### config.mk
export PLATFORM = asap7
export DESIGN_NAME = dma_irq_ctrl_flat
export DESIGN_NICKNAME = d
export VERILOG_FILES = /design/src/rtl/dma_irq_ctrl_if.sv /design/src/rtl/dma_irq_ctrl.sv /design/src/flat_wrapper.sv
export SDC_FILE = /design/constraint.sdc
export NUM_CORES = 1
export LEC_CHECK = 0
export BUFFER_PORTS_ARGS = -buffer_cell BUFx2_ASAP7_75t_R
export CAP_MARGIN = 20
export CORE_ASPECT_RATIO = 0.6
export CORE_UTILIZATION = 32
export CORNER = TC
export DETAILED_ROUTE_END_ITERATION = 7
export GPL_TIMING_DRIVEN = 0
export PLACE_DENSITY = 0.9
export SYNTH_ARGS = -nofsm -noshare
export SYNTH_HDL_FRONTEND = slang
export SYNTH_SLANG_ARGS = --single-unit
### constraint.sdc
# times in ps, capacitances in fF
create_clock -name clk -period 420 [get_ports clk]
set_input_delay 84 -clock clk [delete_from_list [all_inputs] [get_ports clk]]
set_output_delay 84 -clock clk [all_outputs]
set_load 2 [all_outputs]
### src/rtl/dma_irq_ctrl_if.sv
// CSR bus between the host-side Avalon-MM master and dma_irq_ctrl.
// Fixed 1-cycle read latency; waitrequest is never asserted by the slave.
interface dma_irq_ctrl_if;
  logic [2:0]  avs_address;
  logic        avs_read;
  logic        avs_write;
  logic [63:0] avs_writedata;
  logic [7:0]  avs_byteenable;
  logic [63:0] avs_readdata;
  logic        avs_readdatavalid;
  logic        avs_waitrequest;

  modport master (
    output avs_address, avs_read, avs_write, avs_writedata, avs_byteenable,
    input  avs_readdata, avs_readdatavalid, avs_waitrequest
  );

  modport slave (
    input  avs_address, avs_read, avs_write, avs_writedata, avs_byteenable,
    output avs_readdata, avs_readdatavalid, avs_waitrequest
  );
endinterface

### src/rtl/dma_irq_ctrl.sv
// DMA completion interrupt controller: sticky W1C status, enables, level irq with ack handshake.
// Define DMA_IRQ_CTRL_COUNTERS_EN to build the per-direction completion counters (words 2-3).
module dma_irq_ctrl #(
  parameter logic [63:0] ID_VALUE  = 64'h0000_0000_D1A1_0001,
  parameter int          CNT_WIDTH = 32
) (
  input  logic         clk,
  input  logic         reset,
  input  logic         dma_irq_host2fpga,
  input  logic         dma_irq_fpga2host,
  input  logic         f2h_dma_wr_fence_flag,
  dma_irq_ctrl_if.slave avs,
  output logic         irq_req,
  input  logic         irq_ack
);

  typedef enum logic [1:0] {IDLE = 2'd0, REQ = 2'd1, WAIT_CLR = 2'd2} irq_state_e;

  logic [1:0]  status_q, status_d;
  logic [1:0]  enable_q, enable_d;
  logic [63:0] rdata_q, rdata_d;
  logic        rvld_q, rvld_d;
  irq_state_e  state_q, state_d;

  logic        wr_lane0;
  logic [1:0]  set_vec, clr_vec;
  logic        pending;
  logic [63:0] cnt_h2f_rd, cnt_f2h_rd;

  assign wr_lane0 = avs.avs_write & avs.avs_byteenable[0];
  assign set_vec  = {dma_irq_fpga2host, dma_irq_host2fpga};
  assign clr_vec  = (wr_lane0 && avs.avs_address == 3'd0) ? avs.avs_writedata[1:0] : 2'b00;

  // Set is OR'd after the clear so a coincident completion survives a W1C.
  always_comb begin
    status_d = (status_q & ~clr_vec) | set_vec;
    enable_d = enable_q;
    if (wr_lane0 && avs.avs_address == 3'd1) enable_d = avs.avs_writedata[1:0];
  end

  always_ff @(posedge clk) begin
    if (reset) begin
      status_q <= '0;
      enable_q <= '0;
    end else begin
      status_q <= status_d;
      enable_q <= enable_d;
    end
  end

`ifdef DMA_IRQ_CTRL_COUNTERS_EN
  logic [CNT_WIDTH-1:0] cnt_h2f_q, cnt_h2f_d;
  logic [CNT_WIDTH-1:0] cnt_f2h_q, cnt_f2h_d;

  always_comb begin
    cnt_h2f_d = cnt_h2f_q + CNT_WIDTH'(dma_irq_host2fpga);
    cnt_f2h_d = cnt_f2h_q + CNT_WIDTH'(dma_irq_fpga2host);
  end

  always_ff @(posedge clk) begin
    if (reset) begin
      cnt_h2f_q <= '0;
      cnt_f2h_q <= '0;
    end else begin
      cnt_h2f_q <= cnt_h2f_d;
      cnt_f2h_q <= cnt_f2h_d;
    end
  end

  assign cnt_h2f_rd = 64'(cnt_h2f_q);
  assign cnt_f2h_rd = 64'(cnt_f2h_q);
`else
  logic [CNT_WIDTH-1:0] unused_cnt_width;
  assign unused_cnt_width = '0;
  assign cnt_h2f_rd       = '0;
  assign cnt_f2h_rd       = '0;
`endif

  // Read mux samples pre-write state, so a same-cycle write is not visible.
  always_comb begin
    rdata_d = '0;
    rvld_d  = avs.avs_read;
    if (avs.avs_read) begin
      case (avs.avs_address)
        3'd0:    rdata_d = {62'b0, status_q};
        3'd1:    rdata_d = {62'b0, enable_q};
        3'd2:    rdata_d = cnt_h2f_rd;
        3'd3:    rdata_d = cnt_f2h_rd;
        3'd4:    rdata_d = {63'b0, f2h_dma_wr_fence_flag};
        3'd5:    rdata_d = ID_VALUE;
        default: rdata_d = '0;
      endcase
    end
  end

  always_ff @(posedge clk) begin
    if (reset) begin
      rdata_q <= '0;
      rvld_q  <= 1'b0;
    end else begin
      rdata_q <= rdata_d;
      rvld_q  <= rvld_d;
    end
  end

  assign avs.avs_readdata      = rdata_q;
  assign avs.avs_readdatavalid = rvld_q;
  assign avs.avs_waitrequest   = 1'b0;

  assign pending = |(status_q & enable_q);

  always_ff @(posedge clk) begin
    if (reset) state_q <= IDLE;
    else       state_q <= state_d;
  end

  // Once requested, the host must ack; a dropped enable never withdraws the request.
  always_comb begin
    state_d = state_q;
    case (state_q)
      IDLE:     if (pending)  state_d = REQ;
      REQ:      if (irq_ack)  state_d = WAIT_CLR;
      WAIT_CLR: if (!pending) state_d = IDLE;
      default:                state_d = IDLE;
    endcase
  end

  always_comb begin
    irq_req = 1'b0;
    if (state_q == REQ) irq_req = 1'b1;
  end

  logic unused_bus_bits;
  assign unused_bus_bits = ^{avs.avs_writedata[63:2], avs.avs_byteenable[7:1]};

endmodule
### src/flat_wrapper.sv
// flat-port wrapper written by rule: the top's interface ports become plain ports
module dma_irq_ctrl_flat 
#(
  parameter logic [63:0] ID_VALUE  = 64'h0000_0000_D1A1_0001,
  parameter int          CNT_WIDTH = 32
)
  (clk, reset, dma_irq_host2fpga, dma_irq_fpga2host, f2h_dma_wr_fence_flag, irq_req, irq_ack, avs_avs_address, avs_avs_read, avs_avs_write, avs_avs_writedata, avs_avs_byteenable, avs_avs_readdata, avs_avs_readdatavalid, avs_avs_waitrequest);
  dma_irq_ctrl_if avs_i ();
  input  logic clk;
  input  logic reset;
  input  logic dma_irq_host2fpga;
  input  logic dma_irq_fpga2host;
  input  logic f2h_dma_wr_fence_flag;
  output logic irq_req;
  input  logic irq_ack;
  input wire logic [$bits(avs_i.avs_address)-1:0] avs_avs_address;
  input wire logic [$bits(avs_i.avs_read)-1:0] avs_avs_read;
  input wire logic [$bits(avs_i.avs_write)-1:0] avs_avs_write;
  input wire logic [$bits(avs_i.avs_writedata)-1:0] avs_avs_writedata;
  input wire logic [$bits(avs_i.avs_byteenable)-1:0] avs_avs_byteenable;
  output wire logic [$bits(avs_i.avs_readdata)-1:0] avs_avs_readdata;
  output wire logic [$bits(avs_i.avs_readdatavalid)-1:0] avs_avs_readdatavalid;
  output wire logic [$bits(avs_i.avs_waitrequest)-1:0] avs_avs_waitrequest;
  assign avs_i.avs_address = avs_avs_address;
  assign avs_i.avs_read = avs_avs_read;
  assign avs_i.avs_write = avs_avs_write;
  assign avs_i.avs_writedata = avs_avs_writedata;
  assign avs_i.avs_byteenable = avs_avs_byteenable;
  assign avs_avs_readdata = avs_i.avs_readdata;
  assign avs_avs_readdatavalid = avs_i.avs_readdatavalid;
  assign avs_avs_waitrequest = avs_i.avs_waitrequest;
  dma_irq_ctrl #(.ID_VALUE(ID_VALUE), .CNT_WIDTH(CNT_WIDTH)) u_core (.clk(clk), .reset(reset), .dma_irq_host2fpga(dma_irq_host2fpga), .dma_irq_fpga2host(dma_irq_fpga2host), .f2h_dma_wr_fence_flag(f2h_dma_wr_fence_flag), .avs(avs_i), .irq_req(irq_req), .irq_ack(irq_ack));
endmodule
### After elaboration in Yosys (flattened, before gate mapping)

Index checks and enable logic that the tools add are counted.

* register bits: 71
* input port bits: 83
* output and inout port bits: 67
* word-level logic and storage cells: 33

* equal/unequal tests: 8
* muxes and demuxes: 7
* bitwise operators: 6
* reduce and logical (&&, ||, !) cells: 7

Operator list (count)
* one-hot mux 32 bit (4 select lines): 1
* two-way mux 2 bit: 4
* equality test 3 bit (second input constant): 2
* one-hot mux 2 bit (3 select lines): 1
* bitwise AND 2 bit: 2
* inequality test 2 bit (second input constant): 2
* OR reduction 2 bit: 2
* equality test 3 x 1 -> 1 bit (second input constant): 1
* zero test 3 bit: 1
* AND reduction 3 bit: 1
* equality test 2 x 1 -> 1 bit (second input constant): 1
* equality test 2 bit (second input constant): 1
* logical AND 1 bit: 2
* zero test 2 bit: 1
* inequality test 2 x 1 -> 1 bit (second input constant): 1
* NOT 2 bit: 1
* OR 2 bit: 1
* bitwise AND 1 bit: 1
* two-way mux 1 bit: 1
* NOT 1 bit: 1

### Depth between registers and ports, before layout

Gate-level depths: netlist (run 1).

* word-level depth: 6
* gate-level depth with buffers: 4
* gate-level depth less buffers: 3

### Least setup slack after synthesis (run 1)

Ideal clock, no wire load.

* path type: reg-to-output
* start point: reg u_core.avs.avs_readdata[30] (netlist name)
* end point: out avs_avs_readdata[21]
* arrival time: 102.9 ps
* data required time: 336.0 ps
* path slack: 233.1 ps
* stages on the path, launching flop included: 3
* buffers on the path: 1
* cell sequence: DFFHQNx1 INVx1 BUFx2

RTL lines
* end, declared: RTL line flat_wrapper.sv:21 `output wire logic [$bits(avs_i.avs_readdata)-1:0] avs_avs_readdata;`

### Worst setup path in the final report (run 1)

* start point: reg u_core.state_q[0]
* end point: out irq_req

* cells in the longest elaborated chain, start to end: 2

RTL lines
* start, declared: RTL line dma_irq_ctrl.sv:23 `irq_state_e state_q, state_d;`
* start signal, assigned: RTL line dma_irq_ctrl.sv:114 `else state_q <= state_d;`
* equality test 2 x 1 -> 1 bit: RTL line dma_irq_ctrl.sv:130 `if (state_q == REQ) irq_req = 1'b1;`
* two-way mux 1 bit: RTL line dma_irq_ctrl.sv:130
* end, declared: RTL line flat_wrapper.sv:14 `output logic irq_req;`

Every way passes these cells.

==> qor.json, run 1 <==
{
  "outcome": {
    "run_status": "completed"
  },
  "place": {
    "place_congestion": 0.468,
    "detailed_place_hpwl_um": 226,
    "io_buffer_count": 23,
    "pre_cts_ws_ps": 214
  },
  "synth": {
    "ys.warnings.count": 1,
    "seq_area_frac_synth": 0.253,
    "synth.avg_cell_area_um2": 0.0954,
    "syn_area_um2": 11.5,
    "unique_cell_type_count_in_the_yosys_netlist": 20,
    "syn-instance-count": 121,
    "synth_seq_cells": 10
  },
  "setup_path": {
    "rr_startpoint": "u_core.status_q[1]",
    "crit_family": "flip-flops",
    "critPathBufInv": 2,
    "source_of_the_critical_timing_path": "u_core.state_q[0]",
    "slowest_delay_ps": 64,
    "worst-path-max-fanout": 4,
    "timing_worst_setup_path_type": "reg -> out",
    "cp.arrival_ps": 164,
    "ordered_list_of_cells_on_the_worst_path": "INVx1, AND2x2, BUFx2",
    "slowest_stage_cell_cp": "DFFHQNx1_ASAP7_75t_R",
    "cp.required_ps": 336,
    "startpoint_type": "flip-flop",
    "end_kind": "primary output"
  },
  "die": {
    "fp.dieH_um": 6.65,
    "chipWidth_um": 9.76,
    "rows": 16,
    "floorplan.core_area_um2": 33.4,
    "initial_core_util": 0.346,
    "design.die.area_um2": 64.9,
    "io_pins": 150
  },
  "detailed_routing": {
    "route.detailed.wl_per_inst_um": 1.01,
    "drt_first_pass_iters": 2,
    "dr_drc_count": 0,
    "routed_m2_length_um": 80,
    "initialDrtViolationCount": 26,
    "drt-total-wl_um": 237,
    "m4RoutedLength_um": 33,
    "vias_per_cell": 4.08,
    "antenna_left": 0,
    "detailroute.via_count": 955,
    "m3_wirelength_um": 86
  },
  "layout": {
    "fillCellCount": 219,
    "ff_latch_area_um2": 2.92,
    "num_antenna_cells": 0,
    "post_route_cells_drive_above_1_share": 0.490,
    "final_net_count": 287,
    "area_growth_syn_to_layout_pct": 45.3,
    "total_area_of_multi_input_combinational_cells_um2": 3.22
  },
  "grt": {
    "globalRouteTotalUtil": 0.0444,
    "grt_pass1_wl_um": 358,
    "grt_pass1_vias": 851,
    "largest_net_degree_at_the_start_of_global_routing": 9,
    "global_route.overflow_total": 0
  },
  "cts": {
    "postCtsSetupRepairBufs": 0,
    "cts.hold.buffers_added": 0,
    "cts_root_buf": "BUFx2_ASAP7_75t_R",
    "cts_tree": "built",
    "clock_latency_ps": 39,
    "max-clock-path-buffers": 2,
    "ctsResizeCount": 0,
    "tritoncts_num_sinks": 10,
    "h-tree-depth": 1,
    "clkSlewWorstSetupHoldPaths_ps": 17,
    "cts-buffers-inserted": 3
  },
  "timing": {
    "relSlewSlack": 0.872,
    "post-route-period-util": 0.591,
    "hold_ws_ps": 59.5,
    "max_slew.worst_pin.slew_ps": 40.9,
    "rsz0062_at_grt": "false",
    "final.setup.tns_ps": 0,
    "slew_violations": 0,
    "finClkSkew_ps": 1.86,
    "final.setup.worst_slack_ps": 172,
    "finalSetupViolCount": 0,
    "final_period_minus_worst_setup_slack_ps": 248,
    "timing.final.hold_violations": 0,
    "max_freq_ghz": 4.03
  },
  "flow_run": {
    "timing.max_cap.violations": 0
  },
  "pwr": {
    "leakage_nw": 16.4,
    "power_density_mw_per_mm2": 4250,
    "irDropWorstVdd_uv": 1120
  },
  "worst_hold_path": {
    "hold_start": "reset",
    "worst_hold_path_type": "in -> reg"
  }
}
[power by group]
group / switching [W] / total [W] / internal (W)
sequential: 0.000000779 / 0.0000299 / 0.0000292
combinational: 0.0000133 / 0.0000253 / 0.0000120
clock: 0.00000874 / 0.0000161 / 0.00000734
total: 0.0000228 / 0.0000713 / 0.0000485
[through the flow]
| stage | total power [W] | area [um^2] | utilization | instances |
|---|---|---|---|---|
| 3_3_place_gp | 0.0000555 | 16.6 | 0.497 | 231 |
| 6_report | 0.0000713 | 16.8 | 0.503 | 234 |
| 2_1_floorplan | 0.0000515 | 14.0 | - | 176 |
| 5_1_grt | 0.0000737 | 16.8 | 0.503 | 234 |
| 4_1_cts | 0.0000709 | 16.8 | 0.503 | 234 |
| 3_5_place_dp | 0.0000556 | 16.6 | 0.497 | 231 |
[flip-flops by register name, summed over array words and instances (netlist names)]
register and flops:
u_core.state_q 2, u_core.enable_q 2, u_core.status_q 2, u_core.avs.avs_readdatavalid 1, u_core.avs.avs_readdata 3
[logic make-up (layout without fill, tap and decap cells)]
group	count (synthesis)	in the layout	share of synthesized area
other cells	1	56	0.00379
buf+inv	78	104	0.465
compound gates	11	11	0.112
flops	10	10	0.253
simple gates	21	21	0.167
[final timing paths]
check	slack, ps	endpoint	cells after the start
min reg2reg	63	u_core.state_q[0]	1
max reg2reg	274	u_core.state_q[1]	3
max	172	irq_req	3
min	60	u_core.enable_q[0]	2
[cell usage in the layout (no fill, tap or decap), drive strengths merged]
cell type  Yosys  layout
OR3            4       4
OA21           5       5
BUF           63      89
DFFHQN        10      10
INV           15      15
OR4            1       1
AND5           2       2
AOI211         2       2
TIELO          1      56
NOR2           3       3
OA211          1       1
AND3           5       5
AND2           2       2
AND4           1       1
AO21           2       2
NAND2          3       3
OAI22          1       1
[area by class of cell]
class                   count  share of cell area
well taps                  32              0.0556
inverters                  15              0.0417
clock buffers               3              0.0130
flip-flops and latches     10               0.174
multi-input cells          32               0.192
repair buffers             23              0.0999
tie cells                  56               0.146
plain buffers              63               0.278
[Yosys cell counts]
cell                  instances  share of area
OR3x1_ASAP7_75t_R             4          0.030
OAI22x1_ASAP7_75t_R           1          0.013
NAND2x1_ASAP7_75t_R           3          0.023
DFFHQNx1_ASAP7_75t_R         10           0.25
AND5x1_ASAP7_75t_R            2          0.020
AND4x1_ASAP7_75t_R            1         0.0088
INVx1_ASAP7_75t_R            13          0.049
OR4x1_ASAP7_75t_R             1         0.0088
BUFx2_ASAP7_75t_R            62           0.39
AND3x1_ASAP7_75t_R            5          0.038
INVx3_ASAP7_75t_R             1         0.0063
AO21x1_ASAP7_75t_R            2          0.015
AOI211x1_ASAP7_75t_R          2          0.030
NOR2x1_ASAP7_75t_R            3          0.023
OA211x2_ASAP7_75t_R           1          0.010
INVx2_ASAP7_75t_R             1         0.0051
TIELOx1_ASAP7_75t_R           1         0.0038
OA21x2_ASAP7_75t_R            5          0.044
AND2x2_ASAP7_75t_R            2          0.015
BUFx6f_ASAP7_75t_R            1          0.013
[routing by layer]
layer | share of wire | up-vias | global-route usage
M1 | - | 424 | -
M2 | 0.34 | 365 | 0.0870
M3 | 0.36 | 112 | 0.0666
M4 | 0.14 | 54 | 0.0275
M5 | 0.15 | 0 | 0.0441
M6 | 0 | 0 | 0
M7 | 0 | - | 0
Power figures use the tool's default switching activity.
==> inputs of run 2 (changes only) <==
--- a/config.mk
+++ b/config.mk
@@ -5,6 +5,7 @@
 export SDC_FILE = /design/constraint.sdc
 export NUM_CORES = 1
 export LEC_CHECK = 0
+export ABC_AREA = 1
 export BUFFER_PORTS_ARGS = -buffer_cell BUFx2_ASAP7_75t_R
 export CAP_MARGIN = 20
 export CORE_ASPECT_RATIO = 0.6
@@ -12,7 +13,7 @@
 export CORNER = TC
 export DETAILED_ROUTE_END_ITERATION = 7
 export GPL_TIMING_DRIVEN = 0
-export PLACE_DENSITY = 0.9
+export PLACE_DENSITY = 0.86
 export SYNTH_ARGS = -nofsm -noshare
 export SYNTH_HDL_FRONTEND = slang
 export SYNTH_SLANG_ARGS = --single-unit
==> constraint.sdc (replaced) <==
# times in ps, capacitances in fF
create_clock -name clk -period 240 [get_ports clk]
set_input_delay 48 -clock clk [delete_from_list [all_inputs] [get_ports clk]]
set_output_delay 48 -clock clk [all_outputs]
set_load 2 [all_outputs]
==> run 2 against run 1 <==
Effect of this change:
- total power up 91%
- global-route usage about the same
- hold slack worse by 42 ps
- routed wire length up 6.8%
- final cell count up 3.8%
- non-clock buffer count unchanged
- clock power up 140%
- sequential share of layout area down 1.3 points
- highest routed layer unchanged
==> qor.json, run 2 <==
{
  "outcome": {
    "run_status": {"value": "completed", "change": "unchanged"}
  },
  "pwr": {
    "leakage": {"value": 17.3, "unit": "nW", "change": "was 16.4 nW"},
    "irDropWorstVdd": {"value": 1880, "unit": "uV", "change": "was 1120 uV"},
    "power_density": {"value": 7480, "unit": "mW/mm^2", "change": "was 4250 mW/mm^2"}
  },
  "setup_path": {
    "timing.reg2reg.setup_slack": {"value": 97, "unit": "ps", "change": "was 274 ps"},
    "reg2reg_to": {"value": "u_core.state_q[1]", "change": "unchanged"},
    "end_kind": {"value": "primary output", "change": "unchanged"},
    "source_of_the_critical_timing_path": {"value": "u_core.avs.avs_readdata[30]", "change": "was u_core.state_q[0]"},
    "worst_setup_path_endpoint": {"value": "avs_avs_readdata[21]", "change": "was irq_req"},
    "cp.arrival": {"value": 160, "unit": "ps", "change": "was 164 ps"},
    "timing_worst_setup_path_type": {"value": "reg -> out", "change": "unchanged"},
    "cp.required": {"value": 192, "unit": "ps", "change": "was 336 ps"},
    "rr_startpoint": {"value": "u_core.status_q[0]", "change": "was u_core.status_q[1]"},
    "startpoint_type": {"value": "flip-flop", "change": "unchanged"},
    "r2r_cells": {"value": 4, "change": "was 3"},
    "worst-path-max-fanout": {"value": 7, "change": "was 4"}
  },
  "synth": {
    "syn-instance-count": {"value": 127, "change": "was 121"},
    "syn_area": {"value": 12.8, "unit": "um^2", "change": "was 11.5 um^2"},
    "ys_async_sr_fraction": {"value": 0, "change": "unchanged"},
    "post-synth-top-area-fraction": {"value": 0.354, "change": "was 0.391"},
    "seq_area_frac_synth": {"value": 0.228, "change": "was 0.253"},
    "synth_flop_cell": {"value": "DFFHQNx1_ASAP7_75t_R", "change": "unchanged"},
    "synthSimpleGateAreaFrac": {"value": 0.191, "change": "was 0.167"},
    "yosys-top-cells-area": {"value": "BUFx2_ASAP7_75t_R (35%), DFFHQNx1_ASAP7_75t_R (23%), AOI21x1_ASAP7_75t_R (7.3%)", "change": "was BUFx2_ASAP7_75t_R (39%), DFFHQNx1_ASAP7_75t_R (25%), INVx1_ASAP7_75t_R (4.9%)"},
    "synth_seq_cells": {"value": 10, "change": "unchanged"},
    "count_leader_synth": {"value": "BUFx2_ASAP7_75t_R", "change": "unchanged"},
    "synthXorXnorAreaFrac": {"value": 0, "change": "unchanged"},
    "synth_comb_area_leader": {"value": "buffers and inverters", "change": "unchanged"},
    "synth-adder-area-share": {"value": 0, "change": "unchanged"},
    "synth_largest_area_cell": {"value": "BUFx2_ASAP7_75t_R", "change": "unchanged"},
    "ys.warnings.count": {"value": 1, "change": "unchanged"},
    "yosys-top-cells-count": {"value": "BUFx2_ASAP7_75t_R (62), INVx1_ASAP7_75t_R (15), DFFHQNx1_ASAP7_75t_R (10), AOI21x1_ASAP7_75t_R (8), NAND2x1_ASAP7_75t_R (6)", "change": "was BUFx2_ASAP7_75t_R (62), INVx1_ASAP7_75t_R (13), DFFHQNx1_ASAP7_75t_R (10), AND3x1_ASAP7_75t_R (5), OA21x2_ASAP7_75t_R (5)"},
    "unique_cell_type_count_in_the_yosys_netlist": {"value": 23, "change": "was 20"},
    "synth.avg_cell_area": {"value": 0.101, "unit": "um^2", "change": "was 0.0954 um^2"},
    "synth_compound_area_frac": {"value": 0.142, "change": "was 0.112"}
  },
  "timing": {
    "relSlewSlack": {"value": 0.872, "change": "about the same"},
    "max_slew.worst_pin.slew": {"value": 41.0, "unit": "ps", "change": "was 40.9 ps"},
    "timing.final.hold_violations": {"value": 0, "change": "unchanged"},
    "finClkSkew": {"value": 2.84, "unit": "ps", "change": "was 1.86 ps"},
    "final_period_minus_worst_setup_slack_ps": 208,
    "final.setup.tns": {"value": 0, "unit": "ps", "change": "unchanged"},
    "finalSetupViolCount": {"value": 0, "change": "unchanged"},
    "final.setup.worst_slack": {"value": 31.6, "unit": "ps", "change": "was 172 ps"},
    "rsz0062_at_grt": {"value": "false", "change": "unchanged"},
    "max_freq_ghz": 4.80,
    "slew_violations": {"value": 0, "change": "unchanged"},
    "post-route-period-util": 0.868
  },
  "detailed_routing": {
    "drt-total-wl": {"value": 253, "unit": "um", "change": "was 237 um"},
    "initialDrtViolationCount": {"value": 3, "change": "was 26"},
    "drt_first_pass_iters": {"value": 2, "change": "unchanged"},
    "route.detailed.wl_per_inst": {"value": 1.04, "unit": "um", "change": "was 1.01 um"},
    "dr_drc_count": {"value": 0, "change": "unchanged"},
    "antenna_left": {"value": 0, "change": "unchanged"},
    "detailroute.via_count": {"value": 955, "change": "unchanged"},
    "vias_per_cell": {"value": 3.93, "change": "was 4.08"}
  },
  "die": {
    "io_pins": {"value": 150, "change": "unchanged"},
    "fp.dieH": {"value": 6.89, "unit": "um", "change": "was 6.65 um"},
    "initial_core_util": {"value": 0.344, "change": "was 0.346"},
    "chipWidth": {"value": 10.2, "unit": "um", "change": "was 9.76 um"},
    "rows": {"value": 17, "change": "was 16"},
    "design.die.area": {"value": 70.0, "unit": "um^2", "change": "was 64.9 um^2"},
    "floorplan.core_area": {"value": 37.2, "unit": "um^2", "change": "was 33.4 um^2"}
  },
  "place": {
    "pre_cts_ws": {"value": 73.3, "unit": "ps", "change": "was 214 ps"},
    "place_congestion": {"value": 0.470, "change": "was 0.468"},
    "detailed_place_hpwl": {"value": 245, "unit": "um", "change": "was 226 um"},
    "io_buffer_count": {"value": 23, "change": "unchanged"}
  },
  "grt": {
    "globalRouteTotalUtil": {"value": 0.0441, "change": "was 0.0444"},
    "grt_pass1_wl": {"value": 392, "unit": "um", "change": "was 358 um"},
    "largest_net_degree_at_the_start_of_global_routing": {"value": 8, "change": "was 9"},
    "global_route.overflow_total": {"value": 0, "change": "unchanged"},
    "grt_pass1_vias": {"value": 908, "change": "was 851"}
  },
  "layout": {
    "post_route_cells_drive_above_1_share": {"value": 0.483, "change": "was 0.490"},
    "mostFrequentLayoutCell": {"value": "BUFx2_ASAP7_75t_R", "change": "unchanged"},
    "num_antenna_cells": {"value": 0, "change": "unchanged"},
    "layout.cells.most_common_list": {"value": "BUFx2_ASAP7_75t_R (88), TIELOx1_ASAP7_75t_R (56), INVx1_ASAP7_75t_R (15)", "change": "was BUFx2_ASAP7_75t_R (88), TIELOx1_ASAP7_75t_R (56), INVx1_ASAP7_75t_R (13)"},
    "core_occupancy_in_the_finished_layout": {"value": 0.489, "change": "was 0.503"},
    "area_growth_syn_to_layout": {"value": 42.4, "unit": "%", "change": "was 45.3%"},
    "largest_register_ffs": {"value": 3, "change": "unchanged"},
    "final_net_count": {"value": 293, "change": "was 287"}
  },
  "flow_run": {
    "timing.max_cap.violations": {"value": 0, "change": "unchanged"}
  },
  "cts": {
    "cts_tree": {"value": "built", "change": "unchanged"},
    "cts-buffers-inserted": {"value": 3, "change": "unchanged"},
    "clkSlewWorstSetupHoldPaths": {"value": 21, "unit": "ps", "change": "was 17 ps"},
    "cts_root_buf": {"value": "BUFx2_ASAP7_75t_R", "change": "unchanged"},
    "clock_latency": {"value": 40, "unit": "ps", "change": "was 39 ps"},
    "max-clock-path-buffers": {"value": 2, "change": "unchanged"},
    "h-tree-depth": {"value": 1, "change": "unchanged"},
    "tritoncts_num_sinks": {"value": 10, "change": "unchanged"},
    "ctsResizeCount": {"value": 0, "change": "unchanged"},
    "postCtsSetupRepairBufs": {"value": 0, "change": "unchanged"},
    "cts.hold.buffers_added": {"value": 0, "change": "unchanged"}
  },
  "worst_hold_path": {
    "hold_start": {"value": "reset", "change": "unchanged"},
    "timing.hold.worst_path_depth": {"value": 2, "change": "unchanged"},
    "worst_hold_path_type": {"value": "in -> reg", "change": "unchanged"}
  }
}
[run 2: changes by cell type after synthesis, sizes merged, moves of 3 or more]
cell / previous run / this run
OAI21: 0 / 4
OA21: 5 / 1
AND3: 5 / 1
NAND2: 3 / 7
INV: 15 / 19
OR3: 4 / 1
AOI21: 0 / 8
[run 2: worst min path at each step]
stage                               to  slack [ps]
floorplan           u_core.status_q[0]          53
global placement    u_core.status_q[1]          64
detailed placement  u_core.status_q[0]          64
CTS                 u_core.status_q[0]          17
global route        u_core.status_q[1]          16
finish              u_core.status_q[1]          18
[run 2: stage by stage]
stage / total power (W) / hold WS (ps) / cells / area (um^2)
CTS: 0.000136 / 17.2 / 243 / 18.2
finish: 0.000136 / 17.6 / 243 / 18.2
floorplan: 0.0000913 / 52.7 / 182 / 15.2
global route: 0.000141 / 16.4 / 243 / 18.2
detailed placement: 0.0000989 / 64.0 / 239 / 17.8
global placement: 0.0000987 / 63.8 / 239 / 17.8
[run 2: worst max-delay path: stages (launching register included)]
cell	delay (ps)
DFFHQNx1_ASAP7_75t_R	50
INVx1_ASAP7_75t_R	25
BUFx2_ASAP7_75t_R	26
BUFx2_ASAP7_75t_R	20
[run 2: logic make-up (layout without fill, tap and decap cells)]
logic type / count (synthesis) / count (layout)
and+or+nand+nor: 19 / 19
buffers and inverters: 82 / 109
DFF: 10 / 10
other: 1 / 56
AOI/OAI and AO/OA: 15 / 15
[run 2: final cells by class]
| class | instances | area [um^2] |
|---|---|---|
| multi-input combinational | 34 | 4.24 |
| timing repair buffer | 23 | 1.68 |
| fill | 242 | 19.0 |
| tap | 34 | 0.991 |
| inverter | 19 | 0.904 |
| sequential | 10 | 2.92 |
| tie | 56 | 2.45 |
| clock buffer | 4 | 0.335 |
| buffer | 63 | 4.67 |
[run 2: per-layer routing]
layer  vias up  part of all wire  wire, um  track usage
M4          47              0.16        40       0.0374
M3          91              0.38        97       0.0720
M1         429                 -         -            -
M5           0              0.13        32       0.0303
M6           0                 0         0            0
M7           -                 0         0            0
M2         388              0.32        82       0.0821
[run 2: power breakdown]
group	internal (W)	switching, W
combinational	0.0000203	0.0000269
sequential	0.0000505	0.000000404
clock	0.0000204	0.0000176
==> inputs of run 3 (changes only) <==
--- a/config.mk
+++ b/config.mk
@@ -14,6 +14,7 @@
 export DETAILED_ROUTE_END_ITERATION = 7
 export GPL_TIMING_DRIVEN = 0
 export PLACE_DENSITY = 0.86
+export SETUP_SLACK_MARGIN = 40.0
 export SYNTH_ARGS = -nofsm -noshare
 export SYNTH_HDL_FRONTEND = slang
 export SYNTH_SLANG_ARGS = --single-unit
==> run 3 against run 2 <==
Effect of this change:
- register-to-register slack about the same
- sequential share of layout area decreased by 0.63 points
- first-iteration DRC count increased to 2.7 times the previous value
- clock power about the same
- combinational power increased by 3%
- hold slack improved by 0.065 ps
- die area unchanged
==> qor.json, run 3 (synthesis results as in run 2) <==
{
  "outcome": {
    "run_status": {"value": "completed", "change": "unchanged"}
  },
  "pwr": {
    "seqPwrFrac": {"value": 0.371, "change": "was 0.374"},
    "power.combinational.fraction": {"value": 0.352, "change": "was 0.347"},
    "switching_share": {"value": 0.329, "change": "was 0.330"},
    "total_power_draw": {"value": 0.000137, "unit": "W", "change": "was 0.000136 W"},
    "power.clock.fraction": {"value": 0.277, "change": "was 0.279"},
    "int_pwr": {"value": 0.0000921, "unit": "W", "change": "was 0.0000911 W"},
    "leakage": {"value": 19.8, "unit": "nW", "change": "was 17.3 nW"},
    "irDropWorstVdd": {"value": 1880, "unit": "uV", "change": "about the same"},
    "power_density": {"value": 7250, "unit": "mW/mm^2", "change": "was 7480 mW/mm^2"},
    "netSwitchingPower": {"value": 0.0000451, "unit": "W", "change": "was 0.0000449 W"}
  },
  "die": {
    "design.die.area": {"value": 70.0, "unit": "um^2", "change": "unchanged"},
    "fp.dieH": {"value": 6.89, "unit": "um", "change": "unchanged"},
    "io_pins": {"value": 150, "change": "unchanged"},
    "floorplan.core_area": {"value": 37.2, "unit": "um^2", "change": "unchanged"},
    "initial_core_util": {"value": 0.344, "change": "unchanged"},
    "chipWidth": {"value": 10.2, "unit": "um", "change": "unchanged"},
    "rows": {"value": 17, "change": "unchanged"}
  },
  "worst_hold_path": {
    "hold_start": {"value": "reset", "change": "unchanged"},
    "timing.hold.worst_path_depth": {"value": 2, "change": "unchanged"},
    "worst_hold_path.endpoint": {"value": "u_core.status_q[1]", "change": "unchanged"},
    "worst_hold_path_type": {"value": "in -> reg", "change": "unchanged"}
  },
  "timing": {
    "max_freq": {"value": 5.02, "unit": "GHz", "change": "was 4.80 GHz"},
    "finalSetupViolCount": {"value": 0, "change": "unchanged"},
    "rsz0062_at_grt": {"value": "true", "change": "was false"},
    "final.setup.worst_slack": {"value": 41.0, "unit": "ps", "change": "was 31.6 ps"},
    "final_period_minus_worst_setup_slack": {"value": 199, "unit": "ps", "change": "was 208 ps"},
    "max_slew.worst_pin.slew": {"value": 34.6, "unit": "ps", "change": "was 41.0 ps"},
    "timing.final.hold_violations": {"value": 0, "change": "unchanged"},
    "finClkSkew": {"value": 2.84, "unit": "ps", "change": "about the same"},
    "slew_violations": {"value": 0, "change": "unchanged"},
    "post-route-period-util": {"value": 0.829, "change": "was 0.868"},
    "final.setup.tns": {"value": 0, "unit": "ps", "change": "unchanged"},
    "relSlewSlack": {"value": 0.892, "change": "was 0.872"}
  },
  "layout": {
    "post_route_cells_drive_above_1_share": {"value": 0.498, "change": "was 0.483"},
    "final_net_count": {"value": 295, "change": "was 293"},
    "core_occupancy_in_the_finished_layout": {"value": 0.509, "change": "was 0.489"},
    "area_growth_syn_to_layout": {"value": 48.2, "unit": "%", "change": "was 42.4%"},
    "largest_register_ffs": {"value": 3, "change": "unchanged"},
    "num_antenna_cells": {"value": 0, "change": "unchanged"},
    "mostFrequentLayoutCell": {"value": "BUFx2_ASAP7_75t_R", "change": "unchanged"},
    "fillCellCount": {"value": 242, "change": "unchanged"},
    "layout.cells.most_common_list": {"value": "BUFx2_ASAP7_75t_R (75), TIELOx1_ASAP7_75t_R (56), INVx1_ASAP7_75t_R (13)", "change": "was BUFx2_ASAP7_75t_R (88), TIELOx1_ASAP7_75t_R (56), INVx1_ASAP7_75t_R (15)"}
  },
  "flow_run": {
    "timing.max_cap.violations": {"value": 0, "change": "unchanged"}
  },
  "setup_path": {
    "r2r_cells": {"value": 4, "change": "unchanged"},
    "slowest_delay": {"value": 54, "unit": "ps", "change": "was 50 ps"},
    "worst-path-max-fanout": {"value": 7, "change": "unchanged"},
    "rr_startpoint": {"value": "u_core.status_q[0]", "change": "unchanged"},
    "ordered_list_of_cells_on_the_worst_path": {"value": "INVx2, BUFx3, BUFx6f", "change": "was INVx1, BUFx2, BUFx2"},
    "slowest_stage_cell_cp": {"value": "DFFHQNx1_ASAP7_75t_R", "change": "unchanged"},
    "reg2reg_to": {"value": "u_core.state_q[1]", "change": "unchanged"},
    "timing.reg2reg.setup_slack": {"value": 97, "unit": "ps", "change": "about the same"},
    "source_of_the_critical_timing_path": {"value": "u_core.avs.avs_readdata[30]", "change": "unchanged"},
    "cp.arrival": {"value": 151, "unit": "ps", "change": "was 160 ps"},
    "timing_worst_setup_path_type": {"value": "reg -> out", "change": "unchanged"},
    "end_kind": {"value": "primary output", "change": "unchanged"},
    "cp.required": {"value": 192, "unit": "ps", "change": "about the same"},
    "startpoint_type": {"value": "flip-flop", "change": "unchanged"}
  },
  "grt": {
    "grt_util_m2": {"value": 0.0826, "change": "was 0.0821"},
    "grt-busiest-layer": {"value": "M2", "change": "unchanged"},
    "groute.layer.m3.usage": {"value": 0.0774, "change": "was 0.0720"},
    "grt_pass1_wl": {"value": 406, "unit": "um", "change": "was 392 um"},
    "grt_use_m4": {"value": 0.0380, "change": "was 0.0374"},
    "globalRouteTotalUtil": {"value": 0.0456, "change": "was 0.0441"},
    "grt_pass1_vias": {"value": 935, "change": "was 908"},
    "largest_net_degree_at_the_start_of_global_routing": {"value": 8, "change": "unchanged"},
    "global_route.overflow_total": {"value": 0, "change": "unchanged"}
  },
  "cts": {
    "clock_latency": {"value": 40, "unit": "ps", "change": "about the same"},
    "cts_root_buf": {"value": "BUFx2_ASAP7_75t_R", "change": "unchanged"},
    "h-tree-depth": {"value": 1, "change": "unchanged"},
    "tritoncts_num_sinks": {"value": 10, "change": "unchanged"},
    "max-clock-path-buffers": {"value": 2, "change": "unchanged"},
    "cts_tree": {"value": "built", "change": "unchanged"},
    "cts.hold.buffers_added": {"value": 0, "change": "unchanged"},
    "cts-buffers-inserted": {"value": 3, "change": "unchanged"},
    "clkSlewWorstSetupHoldPaths": {"value": 21, "unit": "ps", "change": "about the same"}
  },
  "detailed_routing": {
    "antenna_left": {"value": 0, "change": "unchanged"},
    "drt_first_pass_iters": {"value": 2, "change": "unchanged"},
    "dr_drc_count": {"value": 0, "change": "unchanged"},
    "vias_per_cell": {"value": 3.95, "change": "was 3.93"},
    "drt-total-wl": {"value": 259, "unit": "um", "change": "was 253 um"},
    "initialDrtViolationCount": {"value": 8, "change": "was 3"},
    "detailroute.via_count": {"value": 968, "change": "was 955"},
    "route.detailed.wl_per_inst": {"value": 1.06, "unit": "um", "change": "was 1.04 um"}
  },
  "place": {
    "detailed_place_hpwl": {"value": 245, "unit": "um", "change": "unchanged"},
    "pre_cts_ws": {"value": 73.3, "unit": "ps", "change": "unchanged"},
    "io_buffer_count": {"value": 23, "change": "unchanged"},
    "place_congestion": {"value": 0.470, "change": "unchanged"}
  }
}
run 3: cell types whose count changed in the layout (fill, tap and decap cells not counted), sizes merged:
cell  previous run  this run
BUF             90        92
run 3: how the worst max path moves through the flow:
stage                                 endpoint
floorplan                 avs_avs_readdata[21]
global placement    u_core.avs.avs_readdata[0]
detailed placement  u_core.avs.avs_readdata[0]
CTS                       avs_avs_readdata[21]
global route                           irq_req
finish                    avs_avs_readdata[24]
run 3: power by group through the flow:
stage	logic (W)	registers [W]	clock network (W)
after detailed placement	0.0000461	0.0000527	0
after CTS	0.0000473	0.0000509	0.0000386
after floorplan	0.0000386	0.0000527	0
final	0.0000484	0.0000509	0.0000380
after global placement	0.0000460	0.0000527	0
after global routing	0.0000510	0.0000508	0.0000406
run 3: stage by stage:
step | area (um^2) | instances | hold slack, ps
3_3_place_gp | 17.8 | 239 | 63.8
3_5_place_dp | 17.8 | 239 | 64.0
6_report | 18.9 | 245 | 17.7
2_1_floorplan | 15.2 | 182 | 52.7
5_1_grt | 18.9 | 245 | 16.4
4_1_cts | 18.9 | 245 | 17.2
run 3: cell type report:
class                   count  area [um^2]  share of cell area
plain buffers              63         4.75               0.251
multi-input cells          34         4.24               0.224
flip-flops and latches     10         2.92               0.154
tie cells                  56         2.45               0.129
repair buffers             25         2.30               0.122
well taps                  34        0.991              0.0524
inverters                  19        0.933              0.0493
clock buffers               4        0.335              0.0177
run 3: per-layer routing:
metal  wire length (um)  vias up  share of wire
M3                  103       89           0.40
M2                   81      399           0.31
M7                    0        -              0
M5                   32        0           0.12
M4                   41       47           0.16
M6                    0        0              0
M1                    -      433              -
run 3: timing repair:
item | in CTS | in global routing
gates resized for setup | 21 | 0
setup buffers | 2 | 0
hold endpoints to repair | 0 | 0
endpoints found under the setup margin | 7 | 7
run 3: critical path: cells and delay by family, from the launching register on:
family	cells	cell delay [ps]
buf+inv	3	57
flops	1	54
